$ cat src/rtl/uart_result_tx.sv
// 8N1 UART transmitter that snapshots the systolic array results on done and sends HEADER, C0..C15.
// Define CHECKSUM_EN to append an XOR-of-payload checksum byte after C15.
module uart_result_tx #(
  parameter int unsigned REG_WIDTH    = 8,
  parameter int unsigned OUT_WIDTH    = REG_WIDTH * 2,
  parameter int unsigned NUM_RESULTS  = 16,
  parameter int unsigned CLKS_PER_BIT = 868,
  parameter logic [7:0]  HEADER       = 8'hA5
) (
  input  logic                             clk,
  input  logic                             reset,
  input  logic                             done,
  input  logic [NUM_RESULTS*OUT_WIDTH-1:0] C_bus,
  output logic                             tx,
  output logic                             busy,
  output logic                             frame_done
);

  localparam int unsigned BUS_W     = NUM_RESULTS * OUT_WIDTH;
  localparam int unsigned BPW       = OUT_WIDTH / 8;
  localparam int unsigned PAY_BYTES = NUM_RESULTS * BPW;
`ifdef CHECKSUM_EN
  localparam int unsigned NUM_BYTES = PAY_BYTES + 2;
`else
  localparam int unsigned NUM_BYTES = PAY_BYTES + 1;
`endif
  localparam int unsigned CLK_W  = $clog2(CLKS_PER_BIT);
  localparam int unsigned BYTE_W = $clog2(NUM_BYTES);
  localparam int unsigned SEL_W  = (BPW > 1) ? $clog2(BPW) : 1;

  typedef enum logic [2:0] {
    S_IDLE,
    S_START,
    S_DATA,
    S_STOP,
    S_DONE
  } state_t;

  state_t              state_q, state_n;
  logic                tx_q, tx_n;
  logic                busy_q, busy_n;
  logic                frame_done_q, frame_done_n;
  logic                done_d;
  logic [CLK_W-1:0]    clk_q, clk_n;
  logic [2:0]          bit_q, bit_n;
  logic [BYTE_W-1:0]   byte_q, byte_n;
  logic [SEL_W-1:0]    sel_q, sel_n;
  logic [BUS_W-1:0]    shadow_q, shadow_n;
  logic [7:0]          shift_q, shift_n;
  logic [7:0]          pay_byte;
  logic                bit_end;
`ifdef CHECKSUM_EN
  logic [7:0]          chk_q, chk_n;
`endif

  // Current payload byte: MSB byte first within the word at the bottom of the shadow.
  always_comb begin
    pay_byte = '0;
    for (int j = 0; j < BPW; j++) begin
      if (sel_q == SEL_W'(j)) pay_byte = shadow_q[(BPW-1-j)*8 +: 8];
    end
  end

  assign bit_end = (clk_q == CLK_W'(CLKS_PER_BIT - 1));

  always_comb begin
    state_n      = state_q;
    tx_n         = tx_q;
    busy_n       = busy_q;
    frame_done_n = 1'b0;
    clk_n        = clk_q;
    bit_n        = bit_q;
    byte_n       = byte_q;
    sel_n        = sel_q;
    shadow_n     = shadow_q;
    shift_n      = shift_q;
`ifdef CHECKSUM_EN
    chk_n        = chk_q;
`endif
    case (state_q)
      S_IDLE: begin
        tx_n   = 1'b1;
        busy_n = 1'b0;
        if (done && !done_d) begin
          state_n  = S_START;
          tx_n     = 1'b0;
          busy_n   = 1'b1;
          clk_n    = '0;
          byte_n   = '0;
          sel_n    = '0;
          shadow_n = C_bus;
          shift_n  = HEADER;
`ifdef CHECKSUM_EN
          chk_n    = '0;
`endif
        end
      end
      S_START: begin
        if (bit_end) begin
          clk_n   = '0;
          bit_n   = '0;
          state_n = S_DATA;
          tx_n    = shift_q[0];
          shift_n = {1'b0, shift_q[7:1]};
        end else begin
          clk_n = clk_q + 1'b1;
        end
      end
      S_DATA: begin
        if (bit_end) begin
          clk_n = '0;
          if (bit_q == 3'd7) begin
            state_n = S_STOP;
            tx_n    = 1'b1;
          end else begin
            bit_n   = bit_q + 1'b1;
            tx_n    = shift_q[0];
            shift_n = {1'b0, shift_q[7:1]};
          end
        end else begin
          clk_n = clk_q + 1'b1;
        end
      end
      S_STOP: begin
        if (bit_end) begin
          clk_n = '0;
          if (byte_q == BYTE_W'(NUM_BYTES - 1)) begin
            state_n      = S_DONE;
            tx_n         = 1'b1;
            busy_n       = 1'b0;
            frame_done_n = 1'b1;
          end else begin
            // Next byte starts immediately: no idle gap between bytes.
            state_n = S_START;
            tx_n    = 1'b0;
            byte_n  = byte_q + 1'b1;
`ifdef CHECKSUM_EN
            if (byte_q == BYTE_W'(PAY_BYTES)) begin
              shift_n = chk_q;
            end else begin
              shift_n = pay_byte;
              chk_n   = chk_q ^ pay_byte;
              if (sel_q == SEL_W'(BPW - 1)) begin
                sel_n    = '0;
                shadow_n = shadow_q >> OUT_WIDTH;
              end else begin
                sel_n = sel_q + 1'b1;
              end
            end
`else
            shift_n = pay_byte;
            if (sel_q == SEL_W'(BPW - 1)) begin
              sel_n    = '0;
              shadow_n = shadow_q >> OUT_WIDTH;
            end else begin
              sel_n = sel_q + 1'b1;
            end
`endif
          end
        end else begin
          clk_n = clk_q + 1'b1;
        end
      end
      S_DONE: begin
        state_n = S_IDLE;
        tx_n    = 1'b1;
        busy_n  = 1'b0;
      end
      default: begin
        state_n = S_IDLE;
        tx_n    = 1'b1;
        busy_n  = 1'b0;
      end
    endcase
  end

  always_ff @(posedge clk or posedge reset) begin
    if (reset) begin
      state_q      <= S_IDLE;
      tx_q         <= 1'b1;
      busy_q       <= 1'b0;
      frame_done_q <= 1'b0;
      done_d       <= 1'b0;
      clk_q        <= '0;
      bit_q        <= '0;
      byte_q       <= '0;
      sel_q        <= '0;
      shadow_q     <= '0;
      shift_q      <= '0;
`ifdef CHECKSUM_EN
      chk_q        <= '0;
`endif
    end else begin
      state_q      <= state_n;
      tx_q         <= tx_n;
      busy_q       <= busy_n;
      frame_done_q <= frame_done_n;
      done_d       <= done;
      clk_q        <= clk_n;
      bit_q        <= bit_n;
      byte_q       <= byte_n;
      sel_q        <= sel_n;
      shadow_q     <= shadow_n;
      shift_q      <= shift_n;
`ifdef CHECKSUM_EN
      chk_q        <= chk_n;
`endif
    end
  end

  assign tx         = tx_q;
  assign busy       = busy_q;
  assign frame_done = frame_done_q;

endmodule
$ cat config.mk
export PLATFORM = ihp-sg13g2
export DESIGN_NAME = uart_result_tx
export DESIGN_NICKNAME = d
export VERILOG_FILES = /design/src/rtl/uart_result_tx.sv
export SDC_FILE = /design/constraint.sdc
export NUM_CORES = 1
export LEC_CHECK = 0
export BUFFER_PORTS_ARGS = -buffer_cell sg13g2_buf_2
export CAP_MARGIN = 10
export CORE_ASPECT_RATIO = 0.6
export CORE_UTILIZATION = 60
export DETAILED_ROUTE_END_ITERATION = 8
export PLACE_DENSITY = 0.9
export SYNTH_ARGS = -nofsm -noshare
export SYNTH_HDL_FRONTEND = slang
export SYNTH_SLANG_ARGS = --single-unit
$ cat constraint.sdc
create_clock -name clk -period 12.21 [get_ports clk]
set_input_delay 0 -clock clk [delete_from_list [all_inputs] [get_ports clk]]
set_output_delay 0 -clock clk [all_outputs]
set_load 0.02 [all_outputs]
==> results.tsv, run 1 <==
stage	metric	value	unit
grt	Congestion Overflow GR	0	
sta	final slew viol count	0	
route	Residual DRC	0	
logic_synthesis	Post-synth top cells	mux2_1, dfrbpq_1, o21ai_1	
sta	fmax	0.331	GHz
route	1st-iter DRT viols	820	
route	DRT Wirelength	67100	um
floorplan	FP Rows	42	
floorplan	starting density of the core	61.7	%
logic_synthesis	register area share after synthesis	53.7	%
min_path	HP Class	primary input to flop	
power_and_ir_drop	Peak VDD IR	1250	uV
logic_synthesis	post-synthesis mux area share	32.7	%
cts	worst skew pair latency	310	ps
floorplan	Top-Level Pins	262	
cts	Reg clk slew, reported paths	30	ps
sta	final period utilization	24.8	%
logic_synthesis	post-synth top area share	53.7	%
route	Post-DRT Antenna Nets	0	
grt	gr usage total	14.2	%
cts	maximum clock path buffer count	3	
logic_synthesis	syn_area_per_cell	24.6	sq um
cts	CTS H-Tree Depth	3	
logic_synthesis	post-synthesis xor/xnor area fraction	0.820	%
grt	initial antenna violation count	0	
floorplan	Die H	198	um
cts	CTS tree	built	
worst_setup_path	CP required	12400	ps
power_and_ir_drop	Pwr per Cell Area	65.2	nW/um^2
logic_synthesis	Area contributors post-synth	dfrbpq_1, mux2_1, buf_16, o21ai_1, nand2_1	
placed_design	buffers added on ports	261	
floorplan	die width	307	um
logic_synthesis	Cell Area, Synth	26500	sq um
sta	RSZ-0062 raised after global routing	no	
logic_synthesis	largest family of logic cells by synthesized area	multiplexers	
floorplan	DIE AREA	60700	sq um
route	vias per cell	6.75	
cells_and_area	fraction of layout cells with a size suffix above 1	18.7	%
worst_setup_path	crit path DAT	3210	ps
logic_synthesis	Synth cell types	33	
flow_run	max-capacitance violation count	0	
grt	largest net degree at the start of global routing	9	
cts	Root Buffer	buf_8	
sta	max-fanout violation count	0	
cts	Num CTS Buffers	46	
cells_and_area	Seq. cell area	14300	sq um
power_and_ir_drop	LEAKAGE	913	nW
placed_design	Final HPWL DP	40400	um
logic_synthesis	Mapped Nets	1339	
sta	worst-margin pin slew	517	ps
sta	setup tns final	0	ps
sta	Setup violations, final	0	
cells_and_area	Fillers	1319	
route	1st-pass router iterations	5	
sta	post-route minimum period	3020	ps
route	DR vias	11400	
cts	CTS sink cnt	291	
logic_synthesis	flop and latch count out of synthesis	291	
floorplan	core area	43100	sq um
route	WL per Instance	39.7	um
grt	number of global-route vias before repair	11800	
cells_and_area	Syn-to-layout area delta	29.6	%
worst_setup_path	peak fanout along the critical path	8	
grt	first-pass GRT wire length	97100	um
sta	relative slew slack	79.4	%
logic_synthesis	simple-gate share of the synthesized area	3.79	%
worst_setup_path	CP Class	flop to flop	
sta	Fin Clk Skew	8.47	ps
sta	WHS	17.5	ps
logic_synthesis	Compound-Gate Fraction of Synth Area	2.68	%
logic_synthesis	ys flop type	dfrbpq_1	
floorplan	n_taps	0	
placed_design	GPL Wtd Cong	0.583	
sta	final hold violations	0	
cells_and_area	Antenna Cells	0	
cts	postcts setup bufs	0	
cells_and_area	footprint of the multi-input gates	10600	sq um
worst_setup_path	reg-to-reg slack, setup	9190	ps
logic_synthesis	Post-Syn Instances	1080	
logic_synthesis	most area-hungry cell type in the Yosys netlist	dfrbpq_1	
worst_setup_path	Critical Path Source Type	flop	
logic_synthesis	top-count cell post-synth	mux2_1	
run_status	status	finished, final reports clean	
logic_synthesis	warnings from Yosys	1	
cells_and_area	Nets	1948	
worst_setup_path	CP Capture Type	flop	
[cell type report]
class	instances	area share [%]
inverters	28	0.443
flip-flops and latches	291	41.4
repair buffers	639	21.2
multi-input cells	683	30.8
clock buffers	50	6.02
[cell usage in the layout, fill, tap and decap left out, drive strengths merged]
master       count
a21oi           12
a22oi            5
nor3             3
mux2           478
nor4             2
buf            447
and4             3
nand3b           1
o21ai           44
or2              2
nand2b           4
nand2           43
and2             5
or3              1
inv             28
a21o             7
dlygate4sd3    242
nand4            8
xnor2            6
nor2b           10
nor2            29
xor2             9
and3             1
nand3            6
dfrbpq         291
a221oi           4
[stage by stage]
step | cell area [sq um] | cells | utilization [%] | total power [mW] | setup slack [ps]
final | 34400 | 1691 | 79.9 | 2.24 | 9190
after global routing | 34400 | 1691 | 79.9 | 2.28 | 9000
after CTS | 34300 | 1687 | 79.7 | 2.22 | 9200
after detailed placement | 28400 | 1399 | 65.9 | 1.36 | 9210
after global placement | 28400 | 1399 | 65.9 | 1.36 | 9410
after floorplan | 26500 | 1080 | - | 1.34 | 7090
[per-layer routing]
metal	track usage, %	wire length (um)
Metal2	36.6	36200
Metal3	20.6	27400
Metal4	1.21	3490
Metal5	0	38
[final timing paths]
path,start,end,cells after the start
worst max-delay path,state_q[1],shadow_q[144],11
worst min-delay path,C_bus[221],shadow_q[221],3
worst max register to register,state_q[1],shadow_q[144],11
worst min register to register,shadow_q[245],shadow_q[245],2
max in group asynchronous,reset,shadow_q[17],7
min in group asynchronous,reset,shadow_q[76],2
[logic make-up (layout without fill, tap and decap cells)]
group	Yosys count	after routing
flops	291	291
simple gates	118	118
xor+xnor	15	15
mux	478	478
buf+inv	106	717
compound gates	72	72
[timing repair]
item                                   4_1_cts  5_1_grt
setup endpoints to repair                    0        0
resized for setup                            0        0
endpoints found under the hold margin      238        4
hold buffers                               238        4
[critical path: stages, from the launching register on]
cell	delay, ps
dfrbpq_1	270
nand3b_1	450
a21o_1	290
nor2_2	60
a21o_2	180
buf_1	220
buf_1	220
buf_1	240
buf_1	250
buf_1	250
buf_1	250
mux2_1	220
[flip-flops by register name (all words and copies together), names as in the netlist]
register / flops
frame_done: 1
busy: 1
done_d: 1
clk_q: 10
sel_q: 1
bit_q: 3
shift_q: 8
tx: 1
state_q: 3
shadow_q: 256
byte_q: 6
[where the power goes]
group	internal, mW	total, mW	switching, mW
sequential	1.28	1.28	0.0000239
clock	0.540	0.837	0.296
combinational	0.0811	0.128	0.0466
total	1.90	2.24	0.343
Power figures use the tool's default switching activity.
==> run 2, diff against run 1 <==
--- a/config.mk
+++ b/config.mk
@@ -5,12 +5,13 @@
 export SDC_FILE = /design/constraint.sdc
 export NUM_CORES = 1
 export LEC_CHECK = 0
+export ABC_AREA = 1
 export BUFFER_PORTS_ARGS = -buffer_cell sg13g2_buf_2
 export CAP_MARGIN = 10
 export CORE_ASPECT_RATIO = 0.6
-export CORE_UTILIZATION = 60
+export CORE_UTILIZATION = 52
 export DETAILED_ROUTE_END_ITERATION = 8
-export PLACE_DENSITY = 0.9
+export PLACE_DENSITY = 0.82
 export SYNTH_ARGS = -nofsm -noshare
 export SYNTH_HDL_FRONTEND = slang
 export SYNTH_SLANG_ARGS = --single-unit
==> constraint.sdc (replaced) <==
create_clock -name clk -period 2.7 [get_ports clk]
set_input_delay 0 -clock clk [delete_from_list [all_inputs] [get_ports clk]]
set_output_delay 0 -clock clk [all_outputs]
set_load 0.02 [all_outputs]
==> results.tsv, run 2 <==
stage	metric	value	unit	change
run_status	status	finished, final reports clean		
sta	RSZ-0062 raised after global routing	no		
route	WL Metal4	3740	um	+7.3%
placed_design	Final HPWL DP	53200	um	+32%
cells_and_area	Antenna Cells	0		unchanged
worst_setup_path	Worst path slowest cell	nand3_1		
cts	Reg clk slew, reported paths	20	ps	about the same
worst_setup_path	Critical Path Source Type	flop		
cells_and_area	Fillers	2661		+100%
route	Residual DRC	0		unchanged
sta	Setup violations, final	0		unchanged
cells_and_area	commonest non-fill, non-tap cell in the layout	nand2_1		
floorplan	n_taps	0		unchanged
sta	worst-margin pin slew	310	ps	-207 ps
logic_synthesis	simple-gate share of the synthesized area	30.5	%	+27 points
sta	max-fanout violation count	0		unchanged
cts	CTS tree	built		
logic_synthesis	most area-hungry cell type in the Yosys netlist	dfrbpq_1		
min_path	HP Class	primary input to flop		
logic_synthesis	register area share after synthesis	48.0	%	-5.7 points
route	DRT Wirelength	70900	um	+5.6%
power_and_ir_drop	Pwr per Cell Area	486	nW/um^2	+650%
cts	CTS H-Tree Depth	3		unchanged
route	1st-iter DRT viols	1101		+34%
sta	fmax	0.464	GHz	+40%
power_and_ir_drop	P_sw	5.03	mW	+1400%
route	vias per cell	5.93		-12%
sta	final period utilization	79.8	%	+55 points
floorplan	core area	55900	sq um	+30%
placed_design	GPL Wtd Cong	0.588		+0.88%
worst_setup_path	peak fanout along the critical path	8		unchanged
logic_synthesis	Post-synth top cells	nand2_1, dfrbpq_1, inv_1		
logic_synthesis	warnings from Yosys	1		unchanged
cells_and_area	Nets	3002		+54%
floorplan	FP Rows	48		+14%
worst_setup_path	CP Cell Sequence	inv_1 -> nor2_2 -> nand2_1 -> inv_2 -> buf_1 -> nand2_1 -> nand2_2 -> nand3_1 -> buf_1 -> buf_1 -> buf_1 -> nand2_1 -> nand2_1		
grt	first-pass GRT wire length	109000	um	+12%
route	Metal3 wire length	31700	um	+15%
grt	largest net degree at the start of global routing	9		unchanged
cells_and_area	max reg flops	256		unchanged
cells_and_area	commonest cells after routing, fill and taps aside	nand2_1, dfrbpq_1, inv_1		
logic_synthesis	Compound-Gate Fraction of Synth Area	8.48	%	+5.8 points
cells_and_area	Biggest register	shadow_q		
logic_synthesis	post-synth top area share	48.0	%	-5.7 points
worst_setup_path	CP Class	flop to flop		
logic_synthesis	Mapped Nets	2425		+81%
power_and_ir_drop	power share of the combinational group	26.4	%	+21 points
cts	worst skew pair latency	270	ps	-40 ps
logic_synthesis	ys flop type	dfrbpq_1		
cts	postcts setup bufs	0		unchanged
logic_synthesis	largest family of logic cells by synthesized area	simple AND/OR/NAND/NOR gates		
logic_synthesis	top-count cell post-synth	nand2_1		
logic_synthesis	syn_area_per_cell	13.7	sq um	-44%
floorplan	Die H	220	um	+11%
power_and_ir_drop	sw frac	28.3	%	+13 points
power_and_ir_drop	sequential power share	50.8	%	-6.1 points
worst_setup_path	CP Capture Type	flop		
floorplan	die width	343	um	+12%
floorplan	Top-Level Pins	262		unchanged
power_and_ir_drop	Total Power	17.8	mW	+690%
grt	initial antenna violation count	0		unchanged
logic_synthesis	flop and latch count out of synthesis	291		unchanged
route	WL Metal2	35400	um	-2.1%
logic_synthesis	Area contributors post-synth	dfrbpq_1, nand2_1, o21ai_1, nand3_1, inv_1		
logic_synthesis	post-synthesis mux area share	0	%	-33 points
route	DR vias	16300		+43%
cts	Num CTS Buffers	46		unchanged
sta	final slew viol count	0		unchanged
sta	post-route minimum period	2160	ps	-869 ps
placed_design	Post-DP Area	31700	sq um	+12%
logic_synthesis	Synth cell types	26		-21%
logic_synthesis	Cell Area, Synth	29700	sq um	+12%
placed_design	buffers added on ports	261		unchanged
route	Post-DRT Antenna Nets	0		unchanged
grt	gr usage total	12.0	%	-2.1 points
cts	CTS sink cnt	291		unchanged
floorplan	starting density of the core	53.1	%	-8.6 points
sta	final hold violations	0		unchanged
worst_setup_path	CP required	2840	ps	-9560 ps
sta	Fin Clk Skew	8.80	ps	+0.332 ps
floorplan	DIE AREA	75600	sq um	+25%
worst_setup_path	max incr delay on CP	280	ps	-170 ps
cts	maximum clock path buffer count	3		unchanged
power_and_ir_drop	Peak VDD IR	10300	uV	+720%
sta	setup tns final	0	ps	unchanged
cells_and_area	Regs by FF count	shadow_q x256, clk_q x10, shift_q x8		
power_and_ir_drop	internal power	12.7	mW	+570%
worst_setup_path	crit path DAT	2300	ps	-910 ps
logic_synthesis	post-synthesis xor/xnor area fraction	0.0489	%	-0.77 points
route	WL per Instance	25.8	um	-35%
sta	relative slew slack	87.6	%	+8.2 points
cells_and_area	fraction of layout cells with a size suffix above 1	12.3	%	-6.3 points
route	1st-pass router iterations	5		unchanged
cells_and_area	cell area after layout	36500	sq um	+6.2%
power_and_ir_drop	clock share of power	22.8	%	-14 points
grt	Congestion Overflow GR	0		unchanged
power_and_ir_drop	LEAKAGE	1500	nW	+64%
cells_and_area	Syn-to-layout area delta	23.1	%	
cts	Root Buffer	buf_16		
flow_run	max-capacitance violation count	0		unchanged
logic_synthesis	Post-Syn Instances	2166		+100%
grt	number of global-route vias before repair	16100		+36%
## run 2: worst max-delay path: cells and delay by family, from the launching register on
kind	cells	cell delay [ps]
buf+inv	6	940
flops	1	200
simple gates	7	880
## run 2: cell type report
| type | instances | area, sq um | area share [%] |
|---|---|---|---|
| Sequential cell | 291 | 14300 | 39.0 |
| Multi-Input combinational cell | 1442 | 11600 | 31.7 |
| Timing Repair Buffer | 684 | 6910 | 18.9 |
| Clock buffer | 50 | 2270 | 6.21 |
| Inverter | 278 | 1530 | 4.19 |
## run 2: logic make-up (layout without fill, tap and decap cells)
| logic type | Yosys count | count (layout) |
|---|---|---|
| buffers and inverters | 433 | 1012 |
| DFF | 291 | 291 |
| AOI/OAI and AO/OA | 277 | 277 |
| and+or+nand+nor | 1164 | 1164 |
| xor gates and xnor gates | 1 | 1 |
## run 2: power groups by stage
| stage | registers (mW) | clock network, mW | logic, mW |
|---|---|---|---|
| floorplan | 8.85 | 0 | 3.67 |
| global route | 9.14 | 4.19 | 5.25 |
| CTS | 9.00 | 4.03 | 4.57 |
| detailed placement | 9.03 | 0 | 4.39 |
| global placement | 8.99 | 0 | 4.21 |
| finish | 9.02 | 4.04 | 4.70 |
## run 2: timing repair
| action | 4_1_cts | 5_1_grt |
|---|---|---|
| gates resized for setup | 0 | 0 |
| setup endpoints to repair | 0 | 0 |
| hold buffers | 158 | 0 |
| hold endpoints to repair | 158 | 0 |
## run 2: stage by stage
step                util [%]  worst slack [ps]  hold WS (ps)  cells
global route            65.3               346          3.39   2745
floorplan                  -              11.4          32.2   2166
CTS                     65.3               564        0.0821   2745
global placement        56.7               643           100   2537
finish                  65.3               545          28.2   2745
detailed placement      56.7               545          99.7   2537
## run 2: path summary, 6_finish.rpt
path | start | endpoint | slack (ps) | depth (start not counted)
setup / recovery | state_q[0] | shadow_q[28] | 540 | 13
hold / removal | C_bus[190] | shadow_q[190] | 30 | 5
setup reg to reg | state_q[0] | shadow_q[28] | 540 | 13
hold reg to reg | shadow_q[73] | shadow_q[73] | 290 | 2
max in group asynchronous | reset | shadow_q[21] | 1680 | 6
min in group asynchronous | reset | shadow_q[237] | 190 | 3
## run 2: routing by layer
metal,GRT usage (%),part of all wire (%)
Metal2,29.4,50
Metal5,0,0.040
Metal3,19.4,45
Metal4,0.322,5.3
==> run 3, diff against run 2 <==
--- a/config.mk
+++ b/config.mk
@@ -9,9 +9,9 @@
 export BUFFER_PORTS_ARGS = -buffer_cell sg13g2_buf_2
 export CAP_MARGIN = 10
 export CORE_ASPECT_RATIO = 0.6
-export CORE_UTILIZATION = 52
+export CORE_UTILIZATION = 58
 export DETAILED_ROUTE_END_ITERATION = 8
-export PLACE_DENSITY = 0.82
+export PLACE_DENSITY = 0.87
 export SYNTH_ARGS = -nofsm -noshare
 export SYNTH_HDL_FRONTEND = slang
 export SYNTH_SLANG_ARGS = --single-unit
==> constraint.sdc (replaced) <==
create_clock -name clk -period 2.05 [get_ports clk]
set_input_delay 0 -clock clk [delete_from_list [all_inputs] [get_ports clk]]
set_output_delay 0 -clock clk [all_outputs]
set_load 0.02 [all_outputs]
==> results.tsv, run 3 (same netlist as run 2, synthesis figures left out) <==
stage	metric	value	unit	change
cells_and_area	Antenna Cells	0		unchanged
flow_run	max-capacitance violation count	0		unchanged
sta	worst-margin pin slew	289	ps	-20.7 ps
floorplan	Top-Level Pins	262		unchanged
power_and_ir_drop	LEAKAGE	1120	nW	-25%
worst_setup_path	CP Class	flop to flop		
grt	global-route Metal4 utilization	1.37	%	+1.0 points
worst_setup_path	max incr delay on CP	230	ps	-50 ps
grt	grt Metal2 use	34.2	%	+4.8 points
grt	GRT Metal3 Usage	21.5	%	+2.1 points
cts	postcts setup bufs	0		unchanged
sta	Setup violations, final	0		unchanged
cells_and_area	commonest cells after routing, fill and taps aside	nand2_1, dfrbpq_1, buf_2		
floorplan	Die H	210	um	-4.5%
route	1st-pass router iterations	5		unchanged
cts	Num CTS Buffers	46		unchanged
route	Post-DRT Antenna Nets	0		unchanged
route	DRT Wirelength	75400	um	+6.4%
grt	initial antenna violation count	0		unchanged
route	1st-iter DRT viols	1669		+52%
route	Residual DRC	0		unchanged
placed_design	Post-DP Area	31800	sq um	+0.27%
floorplan	starting density of the core	59.9	%	+6.8 points
sta	final hold violations	0		unchanged
power_and_ir_drop	Peak VDD IR	18800	uV	+83%
route	vias per cell	6.09		+2.8%
placed_design	buffers added on ports	261		unchanged
sta	fmax	0.544	GHz	+17%
sta	Fin Clk Skew	9.40	ps	+0.604 ps
grt	Congestion Overflow GR	0		unchanged
worst_setup_path	crit-path most repeated cell	buf_1		
worst_setup_path	CP Cell Sequence	nor2_2 -> nand2_1 -> buf_2 -> buf_1 -> buf_1 -> buf_1 -> buf_1 -> buf_1 -> nand2_1 -> o21ai_1 -> nand3_1 -> nand2_1		
run_status	status	finished, final reports clean		
cells_and_area	cell area after layout	36700	sq um	+0.33%
cts	CTS H-Tree Depth	3		unchanged
sta	post-route minimum period	1840	ps	-318 ps
sta	relative slew slack	88.5	%	+0.83 points
power_and_ir_drop	Total Power	23.6	mW	+33%
cts	Reg clk slew, reported paths	30	ps	about the same
worst_setup_path	CP required	2190	ps	-650 ps
worst_setup_path	peak fanout along the critical path	8		unchanged
grt	gr usage total	13.9	%	+1.9 points
floorplan	DIE AREA	68800	sq um	-9.0%
cells_and_area	Nets	3013		+0.37%
sta	setup tns final	0	ps	unchanged
cells_and_area	Syn-to-layout area delta	23.5	%	
route	DR vias	16800		+3.2%
grt	largest net degree at the start of global routing	9		unchanged
cells_and_area	max reg flops	256		unchanged
cells_and_area	Regs by FF count	shadow_q x256, clk_q x10, shift_q x8		
sta	final slew viol count	0		unchanged
cts	CTS tree	built		
floorplan	die width	327	um	-4.8%
sta	RSZ-0062 raised after global routing	no		
worst_setup_path	CP Capture Type	flop		
sta	final period utilization	89.6	%	+9.8 points
cells_and_area	commonest non-fill, non-tap cell in the layout	nand2_1		
cells_and_area	fraction of layout cells with a size suffix above 1	12.6	%	+0.28 points
floorplan	core area	49600	sq um	-11%
cells_and_area	final core utilization	74.0	%	+8.6 points
cts	maximum clock path buffer count	3		unchanged
worst_setup_path	crit path DAT	1980	ps	-320 ps
min_path	HP Class	primary input to flop		
sta	max-fanout violation count	0		unchanged
worst_setup_path	Worst path slowest cell	dfrbpq_1		
power_and_ir_drop	Pwr per Cell Area	644	nW/um^2	+33%
grt	grt peak-use layer	Metal2		
placed_design	Final HPWL DP	53300	um	+0.28%
placed_design	GPL Wtd Cong	0.587		-0.19%
grt	first-pass GRT wire length	114000	um	+4.6%
cells_and_area	Biggest register	shadow_q		
cts	CTS sink cnt	291		unchanged
grt	number of global-route vias before repair	16400		+2.3%
cts	worst skew pair latency	270	ps	about the same
floorplan	FP Rows	45		-6.3%
floorplan	n_taps	0		unchanged
cts	Root Buffer	buf_16		
worst_setup_path	Critical Path Source Type	flop		
route	WL per Instance	27.4	um	+6.0%
## run 3: repair_timing
| item | in CTS | in global routing |
|---|---|---|
| resized for setup | 0 | 0 |
| hold buffers | 159 | 1 |
| endpoints found under the setup margin | 0 | 0 |
| hold endpoints to repair | 159 | 1 |
## run 3: per-layer routing
layer / part of all wire [%] / up-vias / routed length, um
Metal4: 7.9 / 18 / 5950
Metal1: - / 8144 / -
Metal3: 43 / 876 / 32500
Metal5: 0.074 / - / 56
Metal2: 49 / 7755 / 36900
## run 3: cell type report
cell class | instances | area (sq um)
sequential | 291 | 14300
fill | 2053 | 12900
multi-input combinational | 1442 | 11600
timing repair buffer | 695 | 7030
clock buffer | 50 | 2270
inverter | 278 | 1530
## run 3: path summary, 6_finish.rpt
check	cells after the start	from	slack (ps)	to
min	5	C_bus[129]	30	shadow_q[129]
max	12	state_q[2]	210	shadow_q[28]
min reg2reg	2	shift_q[7]	290	shift_q[7]
max reg2reg	12	state_q[2]	210	shadow_q[28]
max in group asynchronous	6	reset	840	shadow_q[200]
min in group asynchronous	3	reset	380	shadow_q[229]
## run 3: per-stage QoR
| step | hold WS, ps | cells | worst slack [ps] |
|---|---|---|---|
| after CTS | 0.920 | 2755 | 312 |
| after global placement | 103 | 2546 | 424 |
| after floorplan | 32.2 | 2166 | 571 |
| after detailed placement | 103 | 2546 | 335 |
| final | 32.9 | 2756 | 213 |
| after global routing | 9.36 | 2756 | 107 |
## run 3: report_power, final
part	total [mW]	internal, mW	switching [mW]
sequential	11.9	11.0	0.892
combinational	6.37	2.23	4.15
clock	5.33	3.55	1.78
total	23.6	16.8	6.82
## run 3: critical path: cells and delay by family, from the launching register on
family | cells | cell delay [ps]
buffers and inverters | 6 | 1030
AND/OR/NAND/NOR | 5 | 420
flip-flops | 1 | 230
AO/OA/AOI/OAI | 1 | 50
